File: src/rtl/network_interface_if.sv
// Bundle of core-side request/response and router-side packet signals for
// the network interface. The slave modport is the network interface itself;
// the master modport is whatever sits around it (core plus router port).
interface network_interface_if #(
    parameter int NET_ADDR_W  = 4,
    parameter int BANK_ADDR_W = 8,
    parameter int DATA_W      = 32
);
    // Core request/response
    logic                              req_valid;
    logic                              req_ready;
    logic                              req_write;
    logic [NET_ADDR_W+BANK_ADDR_W-1:0] req_addr;
    logic [DATA_W-1:0]                 req_wdata;
    logic                              resp_valid;
    logic [DATA_W-1:0]                 resp_rdata;
    logic                              resp_error;

    // Router injection port
    logic                              portEnable;
    logic [NET_ADDR_W+BANK_ADDR_W-1:0] destinationAddressOut;
    logic [NET_ADDR_W-1:0]             requesterAddressOut;
    logic                              readOut;
    logic                              writeOut;
    logic [DATA_W-1:0]                 dataOut;

    // Router ejection port
    logic [NET_ADDR_W+BANK_ADDR_W-1:0] destinationAddressIn;
    logic [NET_ADDR_W-1:0]             requesterAddressIn;
    logic                              readIn;
    logic                              writeIn;
    logic [DATA_W-1:0]                 dataIn;

    modport slave (
        input  req_valid, req_write, req_addr, req_wdata,
        input  portEnable,
        input  destinationAddressIn, requesterAddressIn, readIn, writeIn, dataIn,
        output req_ready, resp_valid, resp_rdata, resp_error,
        output destinationAddressOut, requesterAddressOut, readOut, writeOut, dataOut
    );

    modport master (
        output req_valid, req_write, req_addr, req_wdata,
        output portEnable,
        output destinationAddressIn, requesterAddressIn, readIn, writeIn, dataIn,
        input  req_ready, resp_valid, resp_rdata, resp_error,
        input  destinationAddressOut, requesterAddressOut, readOut, writeOut, dataOut
    );
endinterface

File: src/rtl/network_interface.sv
// Core-side injection/ejection stage in front of one router mesh port.
// Handshake: a request transfers on a rising clk edge where req_valid and
// req_ready are both 1; req_ready is high only while idle, and the request
// is copied into local registers so the core may change its inputs after.
// One transaction is outstanding at a time; resp_valid is a one-cycle pulse.
module network_interface #(
    parameter int NET_ADDR_W  = 4,
    parameter int BANK_ADDR_W = 8,
    parameter int DATA_W      = 32,
    parameter int TIMEOUT     = 64
) (
    input  logic                  clk,
    input  logic                  reset,
    input  logic [NET_ADDR_W-1:0] localRouterAddress,
    network_interface_if.slave    bus,
    output logic [1:0]            dbg_state_o
);
    localparam int ADDR_W = NET_ADDR_W + BANK_ADDR_W;
    localparam int CNT_W  = $clog2(TIMEOUT);
    localparam logic [CNT_W-1:0] CNT_LAST = CNT_W'(TIMEOUT - 1);

    typedef enum logic [1:0] {
        IDLE      = 2'd0,
        SEND      = 2'd1,
        WAIT_RESP = 2'd2,
        DONE      = 2'd3
    } state_t;

    state_t              state_q, state_d;
    logic [CNT_W-1:0]    cnt_q, cnt_d;
    logic                write_q, write_d;
    logic [ADDR_W-1:0]   addr_q, addr_d;
    logic [DATA_W-1:0]   wdata_q, wdata_d;
    logic [DATA_W-1:0]   rdata_q, rdata_d;
    logic                error_q, error_d;
    logic                reply_match;

    // Only the node part of the incoming destination matters for matching.
    logic unused_bank_bits;
    assign unused_bank_bits = ^bus.destinationAddressIn[BANK_ADDR_W-1:0];

    // A reply is a write packet addressed back to this node for this node.
    assign reply_match = bus.writeIn && !bus.readIn
                      && (bus.destinationAddressIn[ADDR_W-1:BANK_ADDR_W] == localRouterAddress)
                      && (bus.requesterAddressIn == localRouterAddress);

    // State and transaction registers.
    always_ff @(posedge clk or posedge reset) begin
        if (reset) begin
            state_q <= IDLE;
            cnt_q   <= '0;
            write_q <= 1'b0;
            addr_q  <= '0;
            wdata_q <= '0;
            rdata_q <= '0;
            error_q <= 1'b0;
        end else begin
            state_q <= state_d;
            cnt_q   <= cnt_d;
            write_q <= write_d;
            addr_q  <= addr_d;
            wdata_q <= wdata_d;
            rdata_q <= rdata_d;
            error_q <= error_d;
        end
    end

    // Next-state logic: capture, inject, wait for reply or time out, report.
    always_comb begin
        state_d = state_q;
        cnt_d   = cnt_q;
        write_d = write_q;
        addr_d  = addr_q;
        wdata_d = wdata_q;
        rdata_d = rdata_q;
        error_d = error_q;
        unique case (state_q)
            IDLE: begin
                if (bus.req_valid) begin
                    write_d = bus.req_write;
                    addr_d  = bus.req_addr;
                    // Loads carry no payload on the network.
                    wdata_d = bus.req_write ? bus.req_wdata : '0;
                    state_d = SEND;
                end
            end
            SEND: begin
                if (bus.portEnable) begin
                    if (write_q) begin
                        rdata_d = '0;
                        error_d = 1'b0;
                        state_d = DONE;
                    end else begin
                        cnt_d   = '0;
                        state_d = WAIT_RESP;
                    end
                end
            end
            WAIT_RESP: begin
                // A reply on the terminal-count cycle still wins.
                if (reply_match) begin
                    rdata_d = bus.dataIn;
                    error_d = 1'b0;
                    state_d = DONE;
                end else if (cnt_q == CNT_LAST) begin
                    rdata_d = '0;
                    error_d = 1'b1;
                    state_d = DONE;
                end else if (cnt_q != {CNT_W{1'b1}}) begin
                    cnt_d = cnt_q + CNT_W'(1);
                end
            end
            DONE: begin
                state_d = IDLE;
            end
            default: begin
                state_d = IDLE;
            end
        endcase
    end

    // Outputs decode from registered state only; nothing flows from core inputs.
    always_comb begin
        bus.req_ready             = (state_q == IDLE);
        bus.readOut               = (state_q == SEND) && !write_q;
        bus.writeOut              = (state_q == SEND) && write_q;
        bus.destinationAddressOut = (state_q == SEND) ? addr_q : '0;
        bus.dataOut               = (state_q == SEND) ? wdata_q : '0;
        bus.requesterAddressOut   = localRouterAddress;
        bus.resp_valid            = (state_q == DONE);
        bus.resp_rdata            = (state_q == DONE) ? rdata_q : '0;
        bus.resp_error            = (state_q == DONE) && error_q;
        dbg_state_o               = state_q;
    end
endmodule

File: src/flat_wrapper.sv
// flat-port wrapper written by rule: the top's interface ports become plain ports
module network_interface_flat 
#(
    parameter int NET_ADDR_W  = 4,
    parameter int BANK_ADDR_W = 8,
    parameter int DATA_W      = 32,
    parameter int TIMEOUT     = 64
)
  (clk, reset, localRouterAddress, dbg_state_o, bus_req_valid, bus_req_write, bus_req_addr, bus_req_wdata, bus_portEnable, bus_destinationAddressIn, bus_requesterAddressIn, bus_readIn, bus_writeIn, bus_dataIn, bus_req_ready, bus_resp_valid, bus_resp_rdata, bus_resp_error, bus_destinationAddressOut, bus_requesterAddressOut, bus_readOut, bus_writeOut, bus_dataOut);
  network_interface_if #(.NET_ADDR_W(NET_ADDR_W), .BANK_ADDR_W(BANK_ADDR_W), .DATA_W(DATA_W)) bus_i ();
  input  logic clk;
  input  logic reset;
  input  logic [NET_ADDR_W-1:0] localRouterAddress;
  output logic [1:0] dbg_state_o;
  input wire logic [$bits(bus_i.req_valid)-1:0] bus_req_valid;
  input wire logic [$bits(bus_i.req_write)-1:0] bus_req_write;
  input wire logic [$bits(bus_i.req_addr)-1:0] bus_req_addr;
  input wire logic [$bits(bus_i.req_wdata)-1:0] bus_req_wdata;
  input wire logic [$bits(bus_i.portEnable)-1:0] bus_portEnable;
  input wire logic [$bits(bus_i.destinationAddressIn)-1:0] bus_destinationAddressIn;
  input wire logic [$bits(bus_i.requesterAddressIn)-1:0] bus_requesterAddressIn;
  input wire logic [$bits(bus_i.readIn)-1:0] bus_readIn;
  input wire logic [$bits(bus_i.writeIn)-1:0] bus_writeIn;
  input wire logic [$bits(bus_i.dataIn)-1:0] bus_dataIn;
  output wire logic [$bits(bus_i.req_ready)-1:0] bus_req_ready;
  output wire logic [$bits(bus_i.resp_valid)-1:0] bus_resp_valid;
  output wire logic [$bits(bus_i.resp_rdata)-1:0] bus_resp_rdata;
  output wire logic [$bits(bus_i.resp_error)-1:0] bus_resp_error;
  output wire logic [$bits(bus_i.destinationAddressOut)-1:0] bus_destinationAddressOut;
  output wire logic [$bits(bus_i.requesterAddressOut)-1:0] bus_requesterAddressOut;
  output wire logic [$bits(bus_i.readOut)-1:0] bus_readOut;
  output wire logic [$bits(bus_i.writeOut)-1:0] bus_writeOut;
  output wire logic [$bits(bus_i.dataOut)-1:0] bus_dataOut;
  assign bus_i.req_valid = bus_req_valid;
  assign bus_i.req_write = bus_req_write;
  assign bus_i.req_addr = bus_req_addr;
  assign bus_i.req_wdata = bus_req_wdata;
  assign bus_i.portEnable = bus_portEnable;
  assign bus_i.destinationAddressIn = bus_destinationAddressIn;
  assign bus_i.requesterAddressIn = bus_requesterAddressIn;
  assign bus_i.readIn = bus_readIn;
  assign bus_i.writeIn = bus_writeIn;
  assign bus_i.dataIn = bus_dataIn;
  assign bus_req_ready = bus_i.req_ready;
  assign bus_resp_valid = bus_i.resp_valid;
  assign bus_resp_rdata = bus_i.resp_rdata;
  assign bus_resp_error = bus_i.resp_error;
  assign bus_destinationAddressOut = bus_i.destinationAddressOut;
  assign bus_requesterAddressOut = bus_i.requesterAddressOut;
  assign bus_readOut = bus_i.readOut;
  assign bus_writeOut = bus_i.writeOut;
  assign bus_dataOut = bus_i.dataOut;
  network_interface #(.NET_ADDR_W(NET_ADDR_W), .BANK_ADDR_W(BANK_ADDR_W), .DATA_W(DATA_W), .TIMEOUT(TIMEOUT)) u_core (.clk(clk), .reset(reset), .localRouterAddress(localRouterAddress), .bus(bus_i), .dbg_state_o(dbg_state_o));
endmodule
File: config.mk
export PLATFORM = ihp-sg13g2
export DESIGN_NAME = network_interface_flat
export DESIGN_NICKNAME = d
export VERILOG_FILES = /design/src/rtl/network_interface_if.sv /design/src/rtl/network_interface.sv /design/src/flat_wrapper.sv
export SDC_FILE = /design/constraint.sdc
export NUM_CORES = 1
export LEC_CHECK = 0
export BUFFER_PORTS_ARGS = -buffer_cell sg13g2_buf_4
export CAP_MARGIN = 20
export CORE_MARGIN = 30
export CORE_UTILIZATION = 45
export CTS_CLUSTER_DIAMETER = 200
export DETAILED_ROUTE_END_ITERATION = 16
export PLACE_DENSITY = 0.78
export RECOVER_POWER = 100
export SLEW_MARGIN = 20
export SYNTH_ARGS = -nofsm -noshare
export SYNTH_HDL_FRONTEND = slang
export SYNTH_SLANG_ARGS = --single-unit
export TNS_END_PERCENT = 1
File: constraint.sdc
create_clock -name clk -period 1.9 [get_ports clk]
set_clock_uncertainty 0.1 [all_clocks]
set_input_delay 0 -clock clk [delete_from_list [all_inputs] [get_ports clk]]
set_output_delay 0 -clock clk [all_outputs]
set_load 0.03 [all_outputs]
# Yosys cells after proc, flatten, opt, wreduce, memory -nomap -nowiden
# Index checks and enable logic that the tools add are counted.
# op_classes
n_mux	26
n_reduce_logical	14
n_eq_ne	15
n_addsub	1
# ops
op	count
two-way mux 32 bit	7
case mux 32 bit (2 select lines)	1
two-way mux 6 bit	5
two-way mux 12 bit	1
case mux 6 bit (2 select lines)	1
!= test 2 bit (second input constant)	5
== test 4 bit	2
two-way mux 2 bit	4
case mux 2 bit (4 select lines)	1
adder 6 x 1 -> 6 bit (second input constant)	1
== test 6 bit (second input constant)	1
logical AND 1 bit	6
!= test 6 bit (second input constant)	1
AND reduction 6 bit	1
two-way mux 1 bit	5
== test 2 bit (second input constant)	2
!= test 2 x 1 -> 1 bit (second input constant)	2
AND reduction 4 bit	1
!= test 3 x 1 -> 1 bit (second input constant)	1
AND reduction 3 bit	1
== test 2 x 1 -> 1 bit (second input constant)	1
zero test 1 bit	2
zero test 2 bit	1
case mux 1 bit (2 select lines)	1
other kinds (2)	2
# totals
out_inout_bits	87
wordCells	63
in_bits	103
reg_bits	86

# Longest topological paths before layout
# Gate-level depths: netlist of run 1.
# logic_depth
ltp_word	6
depth_mapped	7
depth_no_buf	5

# Least setup slack after synthesis of run 1
# OpenSTA, ideal clock, no wires.
# synth_timing
path_type	reg2reg
from	reg u_core.state_q[1], in the netlist u_core.dbg_state_o[1]
to	reg u_core.wdata_q[10]
stages_incl_launch_ff	7
setup_slack_ps	538
arrival_ps	1135
synth_period_minus_slack_ps	1362
setup_time_ps	127
n_path_buf	3
required_ps	1673
cell_sequence	dfrbpq_1 > buf_2 > nor2_1 > nand2_1 > buf_2 > buf_2 > o21ai_1
# synth_via
elab_chain_len	2
# synth_lines
element	line_no	text
start, declared	network_interface.sv:29	state_t state_q, state_d;
start signal, assigned	network_interface.sv:58	state_q <= state_d;
zero test 2 bit	-	
named net bus_req_ready	flat_wrapper.sv:25	output wire logic [$bits(bus_i.req_ready)-1:0] bus_req_ready;
AND reduction 2 bit (no line)	-	
end signal, assigned	network_interface.sv:62	wdata_q <= wdata_d;
end, declared	network_interface.sv:33	logic [DATA_W-1:0] wdata_q, wdata_d;
# The timed path passes the listed nets, and every way through them passes these cells.
# A chain may end at the register's enable or synchronous reset.

# Worst setup path after layout of run 1
# layout_timing
from	reg u_core.cnt_q[0]
to	reg u_core.rdata_q[21]
# layout_via
elab_chain_len	3
# layout_lines
element	line_no	text
start, declared	network_interface.sv:30	logic [CNT_W-1:0] cnt_q, cnt_d;
start signal, assigned	network_interface.sv:59	cnt_q <= cnt_d;
== test 6 bit	network_interface.sv:105	end else if (cnt_q == CNT_LAST) begin
!= test 3 x 1 -> 1 bit (no line)	-	
AND reduction 4 bit (no line)	-	
end signal, assigned	network_interface.sv:63	rdata_q <= rdata_d;
end, declared	network_interface.sv:34	logic [DATA_W-1:0] rdata_q, rdata_d;
# Every way passes these cells.

==> results.rst, run 1 <==
.. list-table::
   :header-rows: 1

   * - Metric
     - Value
   * - Status
     - finished with violations
   * - Violations in the final reports
     - fanout limit
   * - Max-fanout violation count
     - 1
   * - Worst-path maximum fanout
     - 8
   * - Reported net switching power
     - 1650 uW
   * - Tapcells
     - 0
   * - Total iterations of the first detailed-routing run
     - 4
   * - ANT nets after route
     - 0
   * - Number of standard-cell rows in the floorplan
     - 34
   * - Endpoint arrival time on the critical path
     - 1.84 ns
   * - Post-route setup TNS
     - 0 ns
   * - Critical path required time
     - 2.02 ns
   * - Core region area
     - 16,700 um2
   * - Biggest area contributors in the synthesized netlist
     - dfrbpq_1 (55%), nand2_1 (10%), and2_1 (9.8%), o21ai_1 (8.4%), mux2_1 (3.1%)
   * - Synthesized instance count
     - 477
   * - Leftover overflow at the end of global routing
     - 0
   * - Initial DRC Count
     - 194
   * - Setup repair after global routing missed its margin
     - no
   * - Die Y-Extent
     - 191 um
   * - Number of warning messages in the yosys log
     - 1
   * - Slowest cell on crit path
     - dfrbpq_1
   * - Shortest period the worst path allows
     - 1.72 ns
   * - Part of the total power dissipated in sequential elements
     - 53.1%
   * - Sum of routed wire length over all layers
     - 23.8 mm
   * - H-tree depth
     - 4
   * - Worst Hold Path EP
     - u_core.rdata_q[31]
   * - Cell area power density
     - 515 nW/um2
   * - Count of input and output buffers
     - 181
   * - Kind of capture point of the worst setup path
     - register
   * - Slew Limit Headroom
     - 89.6%
   * - Startpoint Class
     - register
   * - Final worst path period share
     - 90.5%
   * - Metal4 wirelength from detailed routing
     - 305 um
   * - Static leakage power
     - 0.415 uW
   * - Cell variety after synth
     - 22
   * - Pin count of the biggest net entering global routing
     - 17
   * - Overall via count from detail_route
     - 4,395
   * - Relative area change from synthesis to final layout
     - 54.2%
   * - Class of the most critical hold timing path
     - primary input to register
   * - FF-to-FF path depth
     - 8
   * - Number of max-slew violations in the final report
     - 0
   * - Clk pwr share
     - 18.5%
   * - Final number of hold-violating endpoints
     - 0
   * - Reg-to-reg critical path startpoint
     - u_core.cnt_q[0]
   * - WL per Instance
     - 29.4 um
   * - Transition time at the pin with the least slew margin
     - 0.260 ns
   * - Starting density of the core
     - 45.9%
   * - Count of nets after finishing
     - 905
   * - Switching portion of total power
     - 27.2%
   * - DP HPWL
     - 17.1 mm
   * - Worst setup margin
     - 0.180 ns
   * - Fmax
     - 581 MHz
   * - Proportion of power drawn by combinational gates
     - 28.4%
   * - Clock-pin slew on the worst setup and hold paths
     - 0.04 ns
   * - Buffers plus inverters on the worst setup path
     - 3
   * - Internal cell power
     - 4440 uW
   * - Sequential cell area
     - 4210 um2
   * - CP delay by family, top
     - simple AND/OR/NAND/NOR gates
   * - Metal2 WL
     - 13.2 mm
   * - Synth top area share
     - 55.0%
   * - Number of CTS-inserted buffers
     - 17
   * - Top-level I/O count
     - 190
   * - Post-synth net total
     - 580
   * - Vias per cell
     - 5.43
   * - Setup Viol. Count Final
     - 0
   * - Cell area after technology mapping
     - 7670 um2
   * - Global-route wire length before repair
     - 35.4 mm
   * - CTS tree
     - done
   * - Cell Chain, Critical Path
     - and4_2 -> nand3_1 -> and2_1 -> a22oi_1 -> buf_4 -> buf_8 -> buf_1 -> o21ai_1
   * - MaxCap Viol Count
     - 0
   * - Kind of critical path
     - register to register
   * - Deepest clock path buffer count
     - 2
   * - Worst-case register-to-register setup slack
     - 0.18 ns
   * - Fraction of layout cells with a size suffix above 1
     - 14.1%
   * - Number of sinks on the clock net
     - 86
   * - Worst hold stages
     - 6
   * - Multi-input gate area in the final layout
     - 2870 um2
   * - Placer congestion estimate
     - 0.596
   * - Worst setup slack after placement
     - 0.167 ns
   * - Clock latency at the later pin of the worst-skew pair
     - 0.34 ns
   * - Number of buffers inserted to repair setup after CTS
     - 0
   * - Initial antenna violation count
     - 0
   * - Number of diodes added for antenna fixing
     - 0
   * - Number of register bits inferred by synthesis
     - 86
   * - Average size of a mapped cell
     - 16.1 um2
   * - All-layer global routing usage
     - 8.84%
   * - Post-placement cell area
     - 10,400 um2
   * - Hold Crit Start
     - bus_writeIn
   * - Full die area
     - 36,300 um2
   * - Delay of the slowest critical-path stage
     - 0.23 ns
   * - Number of global-route vias before repair
     - 4,701
   * - Metal3 WL post-DR
     - 10.4 mm
   * - Filler Cells Inserted
     - 741
   * - Crit Reg-Reg Endpoint
     - u_core.rdata_q[21]
   * - Leading area contributor after synthesis
     - dfrbpq_1
   * - Clock root buffer
     - buf_4
   * - DRC viols
     - 0
   * - Die extent in x
     - 191 um
   * - Peak supply drop
     - 6.94 mV
   * - Summed area of non-filler cells in the final layout
     - 11,800 um2
   * - Seq/Total Area, Yosys
     - 55.0%
[power groups by stage]
stage	Combinational [uW]	Clock [uW]	Sequential [uW]
after detailed placement	1750	0	3250
after CTS	1920	1140	3230
after global routing	1880	1210	3270
after global placement	1690	0	3250
after floorplan	1050	0	3220
final	1730	1130	3230
[cells by family after synthesis]
family	after synthesis	share of synthesized area, %
AO/OA/AOI/OAI	83	10.2
AND/OR/NAND/NOR	224	24.2
flip-flops	86	55.0
buffers and inverters	71	7.57
multiplexers	13	3.08
[cells in the mapped netlist (all sizes together)]
library cell / count
nand2: 106
dfrbpq: 86
and2: 83
o21ai: 71
inv: 36
buf: 35
nand3: 15
mux2: 13
nor2: 8
a22oi: 6
a21o: 5
nand2b: 3
or3: 3
and4: 2
or2: 2
a21oi: 1
nand4: 1
nor2b: 1
[final cells by class]
class                           instances  share of cell area, %
Clock buffer                           17                   3.31
Clock inverter                         10                  0.460
Inverter                               36                   1.66
Multi-Input combinational cell        320                   24.3
Sequential cell                        86                   35.6
Timing Repair Buffer                  341                   34.6
[sequential cells by signal, indices dropped and copies added (netlist names)]
name                flops
u_core.wdata_q         32
u_core.write_q          1
u_core.error_q          1
u_core.addr_q          12
u_core.rdata_q         32
u_core.cnt_q            6
u_core.dbg_state_o      2
[how the worst max path moves through the flow]
stage | start | to | slack (ns) | cells after the start
after floorplan | reset | u_core.addr_q[0] | 0.10 | 1
after global placement | u_core.cnt_q[0] | u_core.rdata_q[31] | 0.43 | 7
after detailed placement | u_core.cnt_q[0] | u_core.rdata_q[21] | 0.17 | 8
after CTS | u_core.cnt_q[0] | u_core.rdata_q[31] | 0.15 | 8
after global routing | u_core.cnt_q[0] | u_core.rdata_q[31] | 0.02 | 8
final | u_core.cnt_q[0] | u_core.rdata_q[21] | 0.18 | 8
[layer usage]
metal   vias to the layer above  track usage [%]  share of wire [%]
Metal2                     2084             22.8                 55
Metal5                        -                0             0.0084
Metal4                        2                0                1.3
Metal3                       68             13.6                 43
Metal1                     2241                -                  -
[worst reg2reg max path, delay by kind of cell, from the launching register on]
kind	cells	stage delay, ns
buf+inv	3	0.44
simple gates	3	0.55
compound gates	2	0.27
flops	1	0.23
[cells in the final DEF (no fill, tap or decap)]
| cell | netlist | routed |
|---|---|---|
| buf_1 | 22 | 144 |
| nand2_1 | 106 | 106 |
| dlygate4sd3_1 | 0 | 101 |
| buf_4 | 1 | 95 |
| dfrbpq_1 | 86 | 86 |
| and2_1 | 83 | 83 |
| o21ai_1 | 71 | 71 |
| inv_1 | 36 | 46 |
| buf_8 | 7 | 17 |
| nand3_1 | 15 | 15 |
| mux2_1 | 13 | 13 |
| nor2_1 | 8 | 7 |
| a22oi_1 | 6 | 6 |
| a21o_1 | 5 | 5 |
| or3_1 | 3 | 3 |
| nand2b_1 | 3 | 3 |
| or2_1 | 2 | 2 |
| a21oi_1 | 1 | 1 |
| nor2b_1 | 0 | 1 |
| and4_2 | 1 | 1 |
| and4_1 | 1 | 1 |
| nor2_2 | 0 | 1 |
| nand4_1 | 1 | 1 |
| dlygate4sd2_1 | 0 | 1 |
[stage by stage]
stage / std cells / total power, uW / hold slack (ns) / util, %
floorplan: 477 / 4270 / -0.00443 / -
global placement: 681 / 4930 / 0.0502 / 62.1
detailed placement: 682 / 5000 / 0.0522 / 62.1
CTS: 810 / 6290 / 0.0273 / 74.7
global route: 810 / 6360 / 0.0531 / 70.7
finish: 810 / 6090 / 0.0449 / 70.7
[what timing repair did]
item                                   CTS  global route
hold buffers                           101             0
resized for setup                        0             2
endpoints found under the hold margin   89             0
setup endpoints to repair                0             8
(Power assumes the default switching activity.)
==> run 2, diff against run 1 <==
==> constraint.sdc (replaced) <==
create_clock -name clk -period 1.9 [get_ports clk]
set_clock_uncertainty 0.1 [all_clocks]
set_input_delay 0.285 -clock clk [delete_from_list [all_inputs] [get_ports clk]]
set_output_delay 0.285 -clock clk [all_outputs]
set_load 0.03 [all_outputs]
==> run 2 against run 1 <==
The run still ends with fanout limit unresolved. Worst hold slack worse by 0.027 ns. Clock-buffer cell count unchanged. Design area is 12% lower. Flip-flop and latch count unchanged. Largest cell class unchanged. Worst setup slack worse by 0.032 ns. Via count decreased by 12%. Fmax fell by 1.8%. Die area unchanged. Routed wire length fell by 15%.
==> results.rst, run 2 (synthesis gave the netlist of run 1 again) <==
.. list-table::
   :header-rows: 1

   * - Metric
     - Value
   * - Final standard cell utilization of the core
     - 62.2%
   * - Shortest period the worst path allows
     - 1.75 ns
   * - Starting density of the core
     - 45.9%
   * - H-tree depth
     - 4
   * - Placer congestion estimate
     - 0.602
   * - Core region area
     - 16,700 um2
   * - Max-fanout violation count
     - 1
   * - Delay of the slowest critical-path stage
     - 0.22 ns
   * - Initial antenna violation count
     - 0
   * - Kind of critical path
     - register to primary output
   * - Number of CTS-inserted buffers
     - 17
   * - Slowest cell on crit path
     - dfrbpq_1
   * - Setup repair after global routing missed its margin
     - no
   * - Count of nets after finishing
     - 816
   * - Final number of hold-violating endpoints
     - 0
   * - Worst setup slack after placement
     - 0.185 ns
   * - MaxCap Viol Count
     - 0
   * - Multi-input gate area in the final layout
     - 2870 um2
   * - Transition time at the pin with the least slew margin
     - 0.279 ns
   * - Summed area of non-filler cells in the final layout
     - 10,400 um2
   * - Post-placement cell area
     - 10,400 um2
   * - Number of buffers inserted to repair setup after CTS
     - 0
   * - Peak supply drop
     - 10.0 mV
   * - Deepest clock path buffer count
     - 2
   * - Die Y-Extent
     - 191 um
   * - Worst-path maximum fanout
     - 8
   * - Clock-pin slew on the worst setup and hold paths
     - 0.04 ns
   * - Pin count of the biggest net entering global routing
     - 17
   * - Violations in the final reports
     - fanout limit
   * - Hold WS
     - 0.0180 ns
   * - Tapcells
     - 0
   * - Total iterations of the first detailed-routing run
     - 4
   * - DRC viols
     - 0
   * - Vias per cell
     - 5.38
   * - Slew Limit Headroom
     - 88.9%
   * - Die extent in x
     - 191 um
   * - Static leakage power
     - 0.458 uW
   * - DP HPWL
     - 17.2 mm
   * - Kind of capture point of the worst setup path
     - primary output
   * - Leftover overflow at the end of global routing
     - 0
   * - Status
     - finished with violations
   * - Sum of routed wire length over all layers
     - 20.3 mm
   * - WL per Instance
     - 28.1 um
   * - Worst setup margin
     - 0.148 ns
   * - Number of global-route vias before repair
     - 4,133
   * - Reg-to-reg critical path startpoint
     - u_core.cnt_q[0]
   * - Initial DRC Count
     - 161
   * - Number of max-slew violations in the final report
     - 0
   * - Clock latency at the later pin of the worst-skew pair
     - 0.33 ns
   * - Registers with the most flip-flops
     - u_core.rdata_q x32, u_core.wdata_q x32, u_core.addr_q x12
   * - Count of input and output buffers
     - 181
   * - Global-route wire length before repair
     - 29.7 mm
   * - All-layer global routing usage
     - 7.42%
   * - Endpoint arrival time on the critical path
     - 1.37 ns
   * - Fraction of layout cells with a size suffix above 1
     - 18.7%
   * - Worst hold stages
     - 3
   * - Cell Chain, Critical Path
     - buf_1 -> nor2_1 -> buf_2 -> buf_1 -> and2_1 -> buf_2
   * - Relative area change from synthesis to final layout
     - 35.6%
   * - Number of standard-cell rows in the floorplan
     - 34
   * - Filler Cells Inserted
     - 919
   * - Sequential cell area
     - 4210 um2
   * - Number of diodes added for antenna fixing
     - 0
   * - Setup Viol. Count Final
     - 0
   * - Critical Path Start
     - u_core.dbg_state_o[1]
   * - Number of sinks on the clock net
     - 86
   * - Cell area power density
     - 566 nW/um2
   * - Critical path required time
     - 1.51 ns
   * - Final worst path period share
     - 92.2%
   * - Post-route setup TNS
     - 0 ns
   * - Startpoint Class
     - register
   * - Hold Crit Start
     - bus_dataIn[30]
   * - Overall via count from detail_route
     - 3,877
   * - Clock root buffer
     - buf_4
   * - Fmax
     - 571 MHz
   * - Top-level I/O count
     - 190
   * - Full die area
     - 36,300 um2
   * - CTS tree
     - done
   * - Class of the most critical hold timing path
     - primary input to register
   * - FF-to-FF path depth
     - 7
   * - Most common library cell in the layout ignoring fill and taps
     - buf_1
   * - ANT nets after route
     - 0
   * - Commonest cells after routing, fill and taps aside
     - buf_1 (121), nand2_1 (106), buf_4 (96), dfrbpq_1 (86), and2_1 (83)
-- run 2: changes by cell type in the layout (fill, tap and decap cells not counted) --
cell / change
and4_1: +1
and4_2: -1
buf_1: -23
buf_2: +23
buf_4: +1
buf_8: -1
dlygate4sd2_1: +1
dlygate4sd3_1: -90
nor2_1: +1
nor2_2: -1
-- run 2: cell type report --
class                           instances  area share (%)
Multi-Input combinational cell        320            27.6
Clock inverter                         10           0.524
Timing Repair Buffer                  252            25.7
Sequential cell                        86            40.5
Clock buffer                           17            3.77
Inverter                               36            1.88
-- run 2: worst max-delay path, delay by kind of cell, from the launching register on --
| kind | cells | cell delay, ns |
|---|---|---|
| buf+inv | 4 | 0.58 |
| simple gates | 2 | 0.23 |
| flops | 1 | 0.22 |
-- run 2: path summary, 6_finish.rpt --
| check | slack, ns | endpoint |
|---|---|---|
| setup / recovery | 0.15 | bus_dataOut[18] |
| hold / removal | 0.02 | u_core.rdata_q[30] |
| setup reg to reg | 0.28 | u_core.rdata_q[9] |
| hold reg to reg | 0.18 | u_core.wdata_q[2] |
| max in group asynchronous | 0.83 | u_core.wdata_q[2] |
| min in group asynchronous | 0.34 | u_core.addr_q[10] |
-- run 2: stage by stage --
stage	std cells	power (uW)
floorplan	477	4260
global placement	682	4890
detailed placement	683	4950
CTS	712	6080
global route	721	6160
finish	721	5880
-- run 2: timing repair --
item	in CTS	in global routing
gates resized for setup	0	2
endpoints found under the setup margin	0	22
hold buffers	2	9
endpoints found under the hold margin	2	9
-- run 2: report_power, final --
group,total [uW],switching (uW),internal [uW]
Sequential,3230,171,3060
Clock,1120,469,650
Combinational,1530,928,605
Total,5880,1570,4310
-- run 2: per-layer routing --
layer	GRT usage (%)	routed length, um
Metal2	17.5	10300
Metal3	12.7	9770
Metal4	0	205
Metal5	0	0
==> run 3, diff against run 2 <==
--- a/config.mk
+++ b/config.mk
@@ -7,7 +7,7 @@
 export LEC_CHECK = 0
 export BUFFER_PORTS_ARGS = -buffer_cell sg13g2_buf_4
 export CAP_MARGIN = 20
-export CORE_MARGIN = 30
+export CORE_MARGIN = 17
 export CORE_UTILIZATION = 45
 export CTS_CLUSTER_DIAMETER = 200
 export DETAILED_ROUTE_END_ITERATION = 16
==> constraint.sdc (replaced) <==
create_clock -name clk -period 1.9 [get_ports clk]
set_clock_uncertainty 0.1 [all_clocks]
set_input_delay 0.19 -clock clk [delete_from_list [all_inputs] [get_ports clk]]
set_output_delay 0.19 -clock clk [all_outputs]
set_load 0.03 [all_outputs]
==> run 3 against run 2 <==
The flow still finishes with violations (fanout limit). First-iteration DRC count increased by 62%. Sequential power barely moved. Core utilization rose by 7.2 points. Routed wire length is 3.2% higher. Die area down 25%.
==> results.rst, run 3 (synthesis gave the netlist of run 1 again) <==
.. list-table::
   :header-rows: 1

   * - Metric
     - Value
   * - Most common library cell in the layout ignoring fill and taps
     - buf_1
   * - Slew Limit Headroom
     - 89.2%
   * - Endpoint arrival time on the critical path
     - 1.44 ns
   * - Class of the most critical hold timing path
     - primary input to register
   * - Core region area
     - 16,700 um2
   * - Worst-path maximum fanout
     - 8
   * - Total Power Consumption
     - 6010 uW
   * - Fraction of layout cells with a size suffix above 1
     - 18.4%
   * - MaxCap Viol Count
     - 0
   * - Starting density of the core
     - 45.9%
   * - DP HPWL
     - 14.9 mm
   * - Startpoint Class
     - register
   * - Registers with the most flip-flops
     - u_core.rdata_q x32, u_core.wdata_q x32, u_core.addr_q x12
   * - Count of input and output buffers
     - 181
   * - Die Y-Extent
     - 165 um
   * - Cell area power density
     - 518 nW/um2
   * - Fmax
     - 579 MHz
   * - Number of buffers inserted to repair setup after CTS
     - 0
   * - CTS tree
     - done
   * - Initial antenna violation count
     - 0
   * - Final worst path period share
     - 90.9%
   * - Deepest clock path buffer count
     - 2
   * - Relative area change from synthesis to final layout
     - 51.3%
   * - Commonest cells after routing, fill and taps aside
     - buf_1 (111), nand2_1 (106), buf_4 (97), dfrbpq_1 (86), dlygate4sd3_1 (84)
   * - Setup Viol. Count Final
     - 0
   * - Number of CTS-inserted buffers
     - 17
   * - FF-to-FF path depth
     - 6
   * - Status
     - finished with violations
   * - Count of nets after finishing
     - 888
   * - Global-route wire length before repair
     - 32.2 mm
   * - Leftover overflow at the end of global routing
     - 0
   * - Number of sinks on the clock net
     - 86
   * - Number of global-route vias before repair
     - 4,619
   * - Die extent in x
     - 165 um
   * - Vias per cell
     - 5.53
   * - Metal2 WL
     - 11.2 mm
   * - Worst hold stages
     - 4
   * - Kind of capture point of the worst setup path
     - primary output
   * - Critical path endpoint
     - bus_dataOut[26]
   * - Clock latency at the later pin of the worst-skew pair
     - 0.33 ns
   * - Initial DRC Count
     - 261
   * - Sum of routed wire length over all layers
     - 21.0 mm
   * - Number of max-slew violations in the final report
     - 0
   * - Max-fanout violation count
     - 1
   * - Shortest period the worst path allows
     - 1.73 ns
   * - Overall via count from detail_route
     - 4,388
   * - Total iterations of the first detailed-routing run
     - 4
   * - Pin count of the biggest net entering global routing
     - 17
   * - Worst-case register-to-register setup slack
     - 0.33 ns
   * - All-layer global routing usage
     - 10.7%
   * - WL per Instance
     - 26.4 um
   * - Critical Path Start
     - u_core.dbg_state_o[0]
   * - Number of standard-cell rows in the floorplan
     - 34
   * - Kind of critical path
     - register to primary output
   * - Tapcells
     - 0
   * - Clock-pin slew on the worst setup and hold paths
     - 0.03 ns
   * - Post-route setup TNS
     - 0 ns
   * - H-tree depth
     - 4
   * - ANT nets after route
     - 0
   * - Setup repair after global routing missed its margin
     - no
   * - Clock root buffer
     - buf_4
   * - Number of diodes added for antenna fixing
     - 0
   * - Peak supply drop
     - 7.43 mV
   * - Placed instance count
     - 682
   * - Static leakage power
     - 0.419 uW
   * - Metal3 WL post-DR
     - 9.01 mm
   * - Metal4 wirelength from detailed routing
     - 759 um
   * - Critical path required time
     - 1.61 ns
   * - Fin cells
     - 793
   * - Full die area
     - 27,100 um2
   * - Placer congestion estimate
     - 0.579
   * - Reg-to-reg critical path startpoint
     - u_core.cnt_q[0]
   * - Transition time at the pin with the least slew margin
     - 0.271 ns
   * - Final number of hold-violating endpoints
     - 0
   * - Violations in the final reports
     - fanout limit
   * - Top-level I/O count
     - 190
   * - DRC viols
     - 0
   * - Crit Reg-Reg Endpoint
     - u_core.rdata_q[0]
[run 3: cell types whose count changed in the layout (fill, tap and decap cells not counted)]
| cell | change |
|---|---|
| and2_2 | +1 |
| dlygate4sd3_1 | +73 |
| buf_1 | -10 |
| buf_4 | +1 |
| buf_2 | +9 |
| dlygate4sd2_1 | -1 |
| and2_1 | -1 |
[run 3: repair_timing]
item / in CTS / in global routing
hold buffers: 83 / 1
gates resized for setup: 0 / 3
endpoints found under the setup margin: 0 / 13
endpoints found under the hold margin: 78 / 1
[run 3: stage by stage]
step	hold slack, ns	instance area, um2	utilization, %	setup slack (ns)
finish	0.110	11600	69.4	0.173
floorplan	0.161	7670	-	0.538
global route	0.100	11600	69.4	0.0146
detailed placement	0.175	10300	61.9	0.362
CTS	0.000799	12200	72.7	0.0919
global placement	0.169	10300	61.9	0.424
[run 3: area by class of cell]
| cell class | instances | area, um2 |
|---|---|---|
| Fill cell | 791 | 5120 |
| Sequential cell | 86 | 4210 |
| Timing Repair Buffer | 324 | 3880 |
| Multi-Input combinational cell | 320 | 2870 |
| Clock buffer | 17 | 392 |
| Inverter | 36 | 196 |
| Clock inverter | 10 | 54.4 |
[run 3: metal layers]
layer | share of wire [%] | global-route usage [%] | vias to the layer above
Metal4 | 3.6 | 0.204 | 0
Metal2 | 53 | 28.2 | 2046
Metal3 | 43 | 15.8 | 125
Metal1 | - | - | 2217
Metal5 | 0 | 0 | -
[run 3: report_power, final]
group	internal, uW	switching (uW)	total (uW)
Clock	651	473	1120
Combinational	686	963	1650
Sequential	3060	181	3240
Total	4390	1620	6010
[run 3: how the worst min path moves through the flow]
| stage | start | endpoint | slack, ns |
|---|---|---|---|
| floorplan | u_core.wdata_q[0] | u_core.wdata_q[0] | 0.16 |
| global placement | u_core.wdata_q[5] | u_core.wdata_q[5] | 0.17 |
| detailed placement | u_core.wdata_q[5] | u_core.wdata_q[5] | 0.17 |
| CTS | reset | u_core.rdata_q[12] | 0.0008 |
| global route | bus_req_write | u_core.wdata_q[21] | 0.10 |
| finish | bus_req_write | u_core.wdata_q[5] | 0.11 |
[run 3: critical path, stage by stage, from the launching register on]
cell	delay, ns
dfrbpq_1	0.26
inv_1	0.09
nor2_1	0.15
buf_1	0.17
buf_1	0.17
and2_1	0.12
buf_1	0.15
